[src/rtl/mainfsm_hs_pkg.sv]
// Shared definitions for the handshaked multicycle main control FSM:
// state encoding, control-word bit positions and datapath mux encodings.
package mainfsm_hs_pkg;

  localparam int STATE_W = 4;

  typedef enum logic [3:0] {
    S_FETCH      = 4'd0,
    S_DECODE     = 4'd1,
    S_MEMADR     = 4'd2,
    S_MEMRD      = 4'd3,
    S_MEMWB      = 4'd4,
    S_MEMWR      = 4'd5,
    S_EXECUTER   = 4'd6,
    S_EXECUTEI   = 4'd7,
    S_ALUWB      = 4'd8,
    S_BRANCH     = 4'd9,
    S_FAULT      = 4'd10,
    S_EXECUTEF   = 4'd11,
    S_FPUWB      = 4'd12,
    S_ALU64WB_LO = 4'd13,
    S_FPUWAIT    = 4'd14,
    S_ALU64WB_HI = 4'd15
  } state_t;

  // Control-word bit positions (two-bit fields occupy [pos +: 2]).
  localparam int CW_IRWRITE  = 0;
  localparam int CW_ADRSRC   = 1;
  localparam int CW_NEXTPC   = 2;
  localparam int CW_BRANCH   = 3;
  localparam int CW_MEMW     = 4;
  localparam int CW_REGW     = 5;
  localparam int CW_ALUOP    = 6;
  localparam int CW_RS       = 7;
  localparam int CW_SA       = 9;
  localparam int CW_SB       = 11;
  localparam int CW_SRC64    = 13;
  localparam int CW_FPUW     = 14;
  localparam int CW_FPUSTART = 15;
  localparam int CW_MEMREQ   = 16;
  localparam int CW_FAULT    = 17;
  localparam int CW_W        = 18;

  // ResultSrc encodings.
  localparam logic [1:0] RS_ALUOUT    = 2'b00;
  localparam logic [1:0] RS_DATA      = 2'b01;
  localparam logic [1:0] RS_ALURESULT = 2'b10;

  // ALUSrcA encodings.
  localparam logic [1:0] SA_RN = 2'b00;
  localparam logic [1:0] SA_PC = 2'b01;

  // ALUSrcB encodings.
  localparam logic [1:0] SB_RM   = 2'b00;
  localparam logic [1:0] SB_IMM  = 2'b01;
  localparam logic [1:0] SB_FOUR = 2'b10;

endpackage

[src/rtl/mainfsm_hs_if.sv]
// Decoder/datapath side of the main FSM: instruction class inputs,
// handshakes and all datapath control outputs.
interface mainfsm_hs_if;
  import mainfsm_hs_pkg::*;

  logic [1:0]         Op;
  logic [5:0]         Funct;
  logic               Flag_64b;
  logic               MemReady;
  logic               FpuDone;

  logic               IRWrite;
  logic               AdrSrc;
  logic               NextPC;
  logic               Branch;
  logic               MemW;
  logic               RegW;
  logic               ALUOp;
  logic [1:0]         ResultSrc;
  logic [1:0]         ALUSrcA;
  logic [1:0]         ALUSrcB;
  logic               Src_64b;
  logic               FpuW;
  logic               FpuStart;
  logic               MemReq;
  logic               Fault;
  logic [STATE_W-1:0] StateOut;

  // Controller side.
  modport master (
    input  Op, Funct, Flag_64b, MemReady, FpuDone,
    output IRWrite, AdrSrc, NextPC, Branch, MemW, RegW, ALUOp,
           ResultSrc, ALUSrcA, ALUSrcB, Src_64b, FpuW, FpuStart,
           MemReq, Fault, StateOut
  );

  // Datapath / decoder side.
  modport slave (
    output Op, Funct, Flag_64b, MemReady, FpuDone,
    input  IRWrite, AdrSrc, NextPC, Branch, MemW, RegW, ALUOp,
           ResultSrc, ALUSrcA, ALUSrcB, Src_64b, FpuW, FpuStart,
           MemReq, Fault, StateOut
  );

endinterface

[src/rtl/mainfsm_hs_timeout_cnt.sv]
// FPU wait-time counter: cleared on request, counts while enabled,
// saturates at all-ones and flags the last permitted wait cycle.
module mainfsm_timeout_cnt #(
  parameter int CNT_W   = 4,
  parameter int TIMEOUT = 15
) (
  input  logic clk,
  input  logic reset,
  input  logic clr,
  input  logic en,
  output logic expired
);

  localparam logic [CNT_W-1:0] CNT_MAX  = {CNT_W{1'b1}};
  localparam logic [CNT_W-1:0] CNT_ONE  = CNT_W'(1);
  localparam logic [CNT_W-1:0] CNT_LAST = CNT_W'((TIMEOUT > 0) ? (TIMEOUT - 1) : 0);

  logic [CNT_W-1:0] cnt;

  // Saturating wait counter; clear has priority over counting.
  always_ff @(posedge clk or negedge reset) begin
    if (!reset) begin
      cnt <= '0;
    end else if (clr) begin
      cnt <= '0;
    end else if (en && (cnt != CNT_MAX)) begin
      cnt <= cnt + CNT_ONE;
    end else begin
      cnt <= cnt;
    end
  end

  // A zero timeout disables expiry entirely.
  assign expired = (TIMEOUT != 0) && (cnt == CNT_LAST);

endmodule

[src/rtl/mainfsm_hs.sv]
// Multicycle main control FSM with memory ready handshake, FPU start/done
// handshake with timeout, two-cycle 64-bit writeback and sticky FAULT.
// Moore-style: controls decode from state; only IRWrite/NextPC in FETCH
// are qualified by MemReady so the fetch commits exactly once.
module mainfsm_hs
  import mainfsm_hs_pkg::*;
#(
  parameter int MEM_HS      = 1,
  parameter int FPU_EN      = 1,
  parameter int FPU_TIMEOUT = 15,
  parameter int CNT_W       = 4,
  parameter int WIDE_WB     = 1
) (
  input  logic         clk,
  input  logic         reset,
  mainfsm_hs_if.master bus
);

  state_t            state;
  state_t            state_next;
  logic              mem_rdy;
  logic              wide_sel;
  logic              cnt_clr;
  logic              cnt_en;
  logic              cnt_expired;
  logic [CW_W-1:0]   ctrl;
  logic              unused_funct;

  assign mem_rdy      = (MEM_HS != 0) ? bus.MemReady : 1'b1;
  assign wide_sel     = (WIDE_WB != 0) && bus.Flag_64b;
  assign cnt_clr      = (state == S_EXECUTEF);
  assign cnt_en       = (state == S_FPUWAIT) && !bus.FpuDone;
  assign unused_funct = ^bus.Funct[4:1];

  mainfsm_timeout_cnt #(
    .CNT_W   (CNT_W),
    .TIMEOUT (FPU_TIMEOUT)
  ) u_timeout (
    .clk     (clk),
    .reset   (reset),
    .clr     (cnt_clr),
    .en      (cnt_en),
    .expired (cnt_expired)
  );

  // State register; reset returns to FETCH immediately.
  always_ff @(posedge clk or negedge reset) begin
    if (!reset) begin
      state <= S_FETCH;
    end else begin
      state <= state_next;
    end
  end

  // Next-state selection.
  always_comb begin
    state_next = state;
    case (state)
      S_FETCH:      state_next = mem_rdy ? S_DECODE : S_FETCH;
      S_DECODE: begin
        case (bus.Op)
          2'b00:   state_next = bus.Funct[5] ? S_EXECUTEI : S_EXECUTER;
          2'b01:   state_next = S_MEMADR;
          2'b10:   state_next = S_BRANCH;
          2'b11:   state_next = (FPU_EN != 0) ? S_EXECUTEF : S_FAULT;
          default: state_next = S_FAULT;
        endcase
      end
      S_MEMADR:     state_next = bus.Funct[0] ? S_MEMRD : S_MEMWR;
      S_MEMRD:      state_next = mem_rdy ? S_MEMWB : S_MEMRD;
      S_MEMWB:      state_next = S_FETCH;
      S_MEMWR:      state_next = mem_rdy ? S_FETCH : S_MEMWR;
      S_EXECUTER,
      S_EXECUTEI:   state_next = wide_sel ? S_ALU64WB_LO : S_ALUWB;
      S_ALUWB:      state_next = S_FETCH;
      S_ALU64WB_LO: state_next = S_ALU64WB_HI;
      S_ALU64WB_HI: state_next = S_FETCH;
      S_BRANCH:     state_next = S_FETCH;
      S_EXECUTEF:   state_next = S_FPUWAIT;
      // FpuDone in the expiry cycle still completes the operation.
      S_FPUWAIT:    state_next = bus.FpuDone ? S_FPUWB :
                                 (cnt_expired ? S_FAULT : S_FPUWAIT);
      S_FPUWB:      state_next = S_FETCH;
      S_FAULT:      state_next = S_FAULT;
      default:      state_next = S_FAULT;
    endcase
  end

  // Control-word decode per state.
  always_comb begin
    ctrl = '0;
    case (state)
      S_FETCH: begin
        ctrl[CW_MEMREQ]  = 1'b1;
        ctrl[CW_IRWRITE] = mem_rdy;
        ctrl[CW_NEXTPC]  = mem_rdy;
        ctrl[CW_RS +: 2] = RS_ALURESULT;
        ctrl[CW_SA +: 2] = SA_PC;
        ctrl[CW_SB +: 2] = SB_FOUR;
      end
      S_DECODE: begin
        ctrl[CW_RS +: 2] = RS_ALURESULT;
        ctrl[CW_SA +: 2] = SA_PC;
        ctrl[CW_SB +: 2] = SB_FOUR;
      end
      S_MEMADR:   ctrl[CW_SB +: 2] = SB_IMM;
      S_MEMRD: begin
        ctrl[CW_MEMREQ] = 1'b1;
        ctrl[CW_ADRSRC] = 1'b1;
      end
      S_MEMWB: begin
        ctrl[CW_REGW]    = 1'b1;
        ctrl[CW_RS +: 2] = RS_DATA;
      end
      S_MEMWR: begin
        ctrl[CW_MEMREQ] = 1'b1;
        ctrl[CW_ADRSRC] = 1'b1;
        ctrl[CW_MEMW]   = 1'b1;
      end
      S_EXECUTER: ctrl[CW_ALUOP] = 1'b1;
      S_EXECUTEI: begin
        ctrl[CW_ALUOP]   = 1'b1;
        ctrl[CW_SB +: 2] = SB_IMM;
      end
      S_ALUWB:      ctrl[CW_REGW] = 1'b1;
      S_ALU64WB_LO: ctrl[CW_REGW] = 1'b1;
      S_ALU64WB_HI: begin
        ctrl[CW_REGW]  = 1'b1;
        ctrl[CW_SRC64] = 1'b1;
      end
      S_BRANCH: begin
        ctrl[CW_BRANCH]  = 1'b1;
        ctrl[CW_RS +: 2] = RS_ALURESULT;
        ctrl[CW_SB +: 2] = SB_IMM;
      end
      S_EXECUTEF: ctrl[CW_FPUSTART] = 1'b1;
      S_FPUWAIT:  ctrl = '0;
      S_FPUWB:    ctrl[CW_FPUW]  = 1'b1;
      S_FAULT:    ctrl[CW_FAULT] = 1'b1;
      default:    ctrl[CW_FAULT] = 1'b1;
    endcase
  end

  // Reset abandons a pending access and suppresses the fetch commit.
  assign bus.MemReq    = ctrl[CW_MEMREQ]  & reset;
  assign bus.IRWrite   = ctrl[CW_IRWRITE] & reset;
  assign bus.NextPC    = ctrl[CW_NEXTPC]  & reset;
  assign bus.AdrSrc    = ctrl[CW_ADRSRC];
  assign bus.Branch    = ctrl[CW_BRANCH];
  assign bus.MemW      = ctrl[CW_MEMW];
  assign bus.RegW      = ctrl[CW_REGW];
  assign bus.ALUOp     = ctrl[CW_ALUOP];
  assign bus.ResultSrc = ctrl[CW_RS +: 2];
  assign bus.ALUSrcA   = ctrl[CW_SA +: 2];
  assign bus.ALUSrcB   = ctrl[CW_SB +: 2];
  assign bus.Src_64b   = ctrl[CW_SRC64];
  assign bus.FpuW      = ctrl[CW_FPUW];
  assign bus.FpuStart  = ctrl[CW_FPUSTART];
  assign bus.Fault     = ctrl[CW_FAULT];
  assign bus.StateOut  = state;

endmodule

[src/flat_wrapper.sv]
// flat-port wrapper written by rule: the top's interface ports become plain ports
module mainfsm_hs_flat import mainfsm_hs_pkg::*;
#(
  parameter int MEM_HS      = 1,
  parameter int FPU_EN      = 1,
  parameter int FPU_TIMEOUT = 15,
  parameter int CNT_W       = 4,
  parameter int WIDE_WB     = 1
)
  (clk, reset, bus_Op, bus_Funct, bus_Flag_64b, bus_MemReady, bus_FpuDone, bus_IRWrite, bus_AdrSrc, bus_NextPC, bus_Branch, bus_MemW, bus_RegW, bus_ALUOp, bus_ResultSrc, bus_ALUSrcA, bus_ALUSrcB, bus_Src_64b, bus_FpuW, bus_FpuStart, bus_MemReq, bus_Fault, bus_StateOut);
  mainfsm_hs_if bus_i ();
  input  logic clk;
  input  logic reset;
  input wire logic [$bits(bus_i.Op)-1:0] bus_Op;
  input wire logic [$bits(bus_i.Funct)-1:0] bus_Funct;
  input wire logic [$bits(bus_i.Flag_64b)-1:0] bus_Flag_64b;
  input wire logic [$bits(bus_i.MemReady)-1:0] bus_MemReady;
  input wire logic [$bits(bus_i.FpuDone)-1:0] bus_FpuDone;
  output wire logic [$bits(bus_i.IRWrite)-1:0] bus_IRWrite;
  output wire logic [$bits(bus_i.AdrSrc)-1:0] bus_AdrSrc;
  output wire logic [$bits(bus_i.NextPC)-1:0] bus_NextPC;
  output wire logic [$bits(bus_i.Branch)-1:0] bus_Branch;
  output wire logic [$bits(bus_i.MemW)-1:0] bus_MemW;
  output wire logic [$bits(bus_i.RegW)-1:0] bus_RegW;
  output wire logic [$bits(bus_i.ALUOp)-1:0] bus_ALUOp;
  output wire logic [$bits(bus_i.ResultSrc)-1:0] bus_ResultSrc;
  output wire logic [$bits(bus_i.ALUSrcA)-1:0] bus_ALUSrcA;
  output wire logic [$bits(bus_i.ALUSrcB)-1:0] bus_ALUSrcB;
  output wire logic [$bits(bus_i.Src_64b)-1:0] bus_Src_64b;
  output wire logic [$bits(bus_i.FpuW)-1:0] bus_FpuW;
  output wire logic [$bits(bus_i.FpuStart)-1:0] bus_FpuStart;
  output wire logic [$bits(bus_i.MemReq)-1:0] bus_MemReq;
  output wire logic [$bits(bus_i.Fault)-1:0] bus_Fault;
  output wire logic [$bits(bus_i.StateOut)-1:0] bus_StateOut;
  assign bus_i.Op = bus_Op;
  assign bus_i.Funct = bus_Funct;
  assign bus_i.Flag_64b = bus_Flag_64b;
  assign bus_i.MemReady = bus_MemReady;
  assign bus_i.FpuDone = bus_FpuDone;
  assign bus_IRWrite = bus_i.IRWrite;
  assign bus_AdrSrc = bus_i.AdrSrc;
  assign bus_NextPC = bus_i.NextPC;
  assign bus_Branch = bus_i.Branch;
  assign bus_MemW = bus_i.MemW;
  assign bus_RegW = bus_i.RegW;
  assign bus_ALUOp = bus_i.ALUOp;
  assign bus_ResultSrc = bus_i.ResultSrc;
  assign bus_ALUSrcA = bus_i.ALUSrcA;
  assign bus_ALUSrcB = bus_i.ALUSrcB;
  assign bus_Src_64b = bus_i.Src_64b;
  assign bus_FpuW = bus_i.FpuW;
  assign bus_FpuStart = bus_i.FpuStart;
  assign bus_MemReq = bus_i.MemReq;
  assign bus_Fault = bus_i.Fault;
  assign bus_StateOut = bus_i.StateOut;
  mainfsm_hs #(.MEM_HS(MEM_HS), .FPU_EN(FPU_EN), .FPU_TIMEOUT(FPU_TIMEOUT), .CNT_W(CNT_W), .WIDE_WB(WIDE_WB)) u_core (.clk(clk), .reset(reset), .bus(bus_i));
endmodule
[config.mk]
export PLATFORM = asap7
export DESIGN_NAME = mainfsm_hs_flat
export DESIGN_NICKNAME = d
export VERILOG_FILES = /design/src/rtl/mainfsm_hs_pkg.sv /design/src/rtl/mainfsm_hs_if.sv /design/src/rtl/mainfsm_hs_timeout_cnt.sv /design/src/rtl/mainfsm_hs.sv /design/src/flat_wrapper.sv
export SDC_FILE = /design/constraint.sdc
export NUM_CORES = 1
export LEC_CHECK = 0
export ABC_AREA = 1
export BUFFER_PORTS_ARGS = -buffer_cell BUFx2_ASAP7_75t_R
export CORE_ASPECT_RATIO = 1.2
export CORE_MARGIN = 1
export CORE_UTILIZATION = 47
export CORNER = BC
export CTS_CLUSTER_DIAMETER = 50
export DETAILED_ROUTE_END_ITERATION = 10
export GPL_ROUTABILITY_DRIVEN = 0
export PLACE_DENSITY_LB_ADDON = 0.2
export SLEW_MARGIN = 25
export SYNTH_ARGS = -nofsm -noshare
export SYNTH_HDL_FRONTEND = slang
export SYNTH_HIERARCHICAL = 1
export SYNTH_MINIMUM_KEEP_SIZE = 0
export SYNTH_SLANG_ARGS = --single-unit
[constraint.sdc]
# times in ps, capacitances in fF
create_clock -name clk -period 185 [get_ports clk]
set_input_delay 27.75 -clock clk [delete_from_list [all_inputs] [get_ports clk]]
set_output_delay 27.75 -clock clk [all_outputs]
set_load 5 [all_outputs]
==> impl_metrics.yaml <==
timing:
  grt_setup_unrepaired: "yes"
  min_period_ps: 196
  worst_pin_slew_ps: 53.0
  drv_slew: 0
  finClkSkew_ps: 2.00
  fin_crit_sh_pct: 106
  fin_ws_ps: -10.5
  setup_violations: 7
  timing.fmax_mhz: 5110
  whs_ps: 9.21
  slew_headroom_pct: 83.4
  hold_viol: 0
critical_path:
  path_max_fanout: 6
  crit_path_end_kind: "primary output"
  required_ps: 157
  cp_data_arrival_time_ps: 168
  cp-start-kind: "register"
  rrSetupSlack_ps: 0.2
  crit_type: "register to primary output"
power:
  clkPwrFrac_pct: 5.1
  swShare_pct: 51.5
  p_per_area_mw_per_mm2: 40300
  combPwrFrac_pct: 83.3
  p_switching_mw: 0.461
  pwr-share-seq_pct: 11.6
  max-vdd-ir-drop_mv: 18.0
  p_int_mw: 0.434
  report.power.total_mw: 0.895
  leakagePower_nw: 15.0
clock_network:
  clk_latency_ps: 28
  clock-sinks: 8
  htreeDepth: 1
  cts_tree: "done"
  clkTransAtPathRegs_ps: 13
  cts_root_buf: "BUFx2"
  clockBufferDepth: 2
  numCtsBuffers: 3
drt:
  firstDrtPassIters: 4
  antenna_left: 0
  post_drt_via_cell_ratio: 5.34
  wl_microns: 345
  drtIter0Drc: 22
  detail_route.wl_per_cell_microns: 1.51
  remaining_drc_errors: 0
  via_count: 1217
floorplan:
  dieArea_sq_um: 58.2
  initial_core_util_pct: 49.3
  pin_count: 35
  die_height_microns: 8.16
  coreArea_sq_um: 30.2
  die_x_microns: 7.13
  rows: 22
logic_synthesis:
  avgSynthCellArea_sq_um: 0.122
  syn_inst: 122
  synth-warning-count: 34
  synth.distinct_cells: 28
  synth_top_area_share_pct: 20.4
  ys_seq_area_share_pct: 20.4
  ys_seq_elements: 8
  synth_area_leaders: "DFFASRHQNx1 20%, NAND3x1 9.7%, NOR2x1 9.4%"
  syn-cell-area_sq_um: 14.9
  synth.largest_area_cell: "DFFASRHQNx1"
finish:
  layout_commonest_cell: "BUFx3"
  mostFrequentLayoutCells: "30 x BUFx3, 19 x BUFx2, 14 x BUFx6f"
  final_nets: 199
  syn_to_final_growth_pct: 49.5
  drive_above_1_share_pct: 56.0
  fill_cells: 155
  antenna_cells: 0
grt:
  grt_pass1_vias: 1227
  grt_first_pass_wirelength_microns: 548
  overflow: 0
  grt_usage_pct: 7.41
  grt_max_degree: 11
place:
  dp_hpwl_microns: 258
  port_buffers: 29
  place_ws_ps: 4.25
hold_path:
  hold_class: "primary input to async pin"
flow_run:
  maxCapViolations: 0
outcome:
  status: "finished, violations left"
  violations: "setup timing"
path summary, 6_finish.rpt:
check	start	cells after the start	to
min in group clk	bus_Funct[0]	3	u_core/bus.StateOut[1]
hold reg to reg	u_core/u_timeout/cnt[2]	1	u_core/u_timeout/cnt[2]
setup reg to reg	u_core/bus.StateOut[0]	9	u_core/u_timeout/cnt[1]
max in group asynchronous	reset	2	u_core/bus.StateOut[0]
hold / removal	reset	2	u_core/bus.StateOut[3]
setup / recovery	u_core/bus.StateOut[3]	5	bus_ALUSrcB[0]
critical path: stages, from the launching register on:
cell,delay [ps]
DFFASRHQNx1,43
BUFx6f,19
NAND2x2,18
NOR2x1,14
AO221x2,28
BUFx6f,15
per-layer routing:
layer / global-route usage [%] / wire length (microns) / share of wire [%]
M2: 13.7 / 115 / 33
M3: 16.5 / 183 / 53
M4: 2.31 / 32 / 9.3
M5: 3.29 / 15 / 4.3
M6: 0 / 0 / 0
M7: 0 / 0 / 0
repair_timing:
item                                   4_1_cts  5_1_grt
endpoints found under the hold margin        8        0
pin swaps                                    7        8
resized for setup                           33       13
setup endpoints to repair                   10       17
setup buffers                               12       11
hold buffers                                 1        0
stage by stage:
stage	instances	util [%]	instance area, sq um	setup TNS [ps]
2_1_floorplan	128	-	15.3	0
3_3_place_gp	201	61.7	18.6	0
3_5_place_dp	201	61.7	18.6	0
4_1_cts	217	69.1	20.8	-64.0
5_1_grt	228	73.7	22.2	-78.4
6_report	228	73.7	22.2	-35.5
synthesized netlist by cell type:
master / instances
TIELOx1: 1
OAI21x1: 7
NOR2x2: 4
INVx8: 1
AOI22x1: 1
NAND3x1: 9
AND2x4: 2
AND3x1: 4
BUFx6f: 5
INVx6: 1
NOR2x1: 16
AOI211x1: 1
BUFx2: 3
NAND2x1: 13
AOI21x1: 3
NAND2x2: 6
AND2x2: 8
NOR3x1: 5
OR3x4: 1
OR2x2: 1
OA21x2: 1
DFFASRHQNx1: 8
AO221x2: 1
TIEHIx1: 2
INVx2: 3
INVx3: 1
INVx1: 12
AO21x1: 2
power by group through the flow:
stage | Clock [mW] | Combinational (mW) | Sequential [mW]
finish | 0.0460 | 0.746 | 0.103
global route | 0.0486 | 0.767 | 0.105
CTS | 0.0461 | 0.677 | 0.105
detailed placement | 0 | 0.559 | 0.106
global placement | 0 | 0.556 | 0.105
floorplan | 0 | 0.474 | 0.0931
layout make-up:
| class | count | area (sq um) | area share, % |
|---|---|---|---|
| Multi-Input combinational cell | 85 | 10.2 | 45.8 |
| Timing Repair Buffer | 61 | 5.95 | 26.8 |
| Sequential cell | 8 | 3.03 | 13.6 |
| Tap cell | 44 | 1.28 | 5.77 |
| Inverter | 18 | 1.17 | 5.25 |
| Tie cell | 9 | 0.394 | 1.77 |
| Clock buffer | 3 | 0.219 | 0.984 |
state kept, by name (all words and copies together) (netlist names):
register              count
u_core/bus.StateOut       4
u_core/u_timeout/cnt      4
kinds of logic (layout without fill, tap and decap cells):
kind of cell           count (synthesis)  in the layout  share of synthesized area [%]
AO/OA/AOI/OAI                         16             16                           12.9
buffers and inverters                 26             82                           13.3
flip-flops                             8              8                           20.4
other                                  3              9                          0.882
AND/OR/NAND/NOR                       69             69                           52.5
Power figures use the tool's default switching activity.
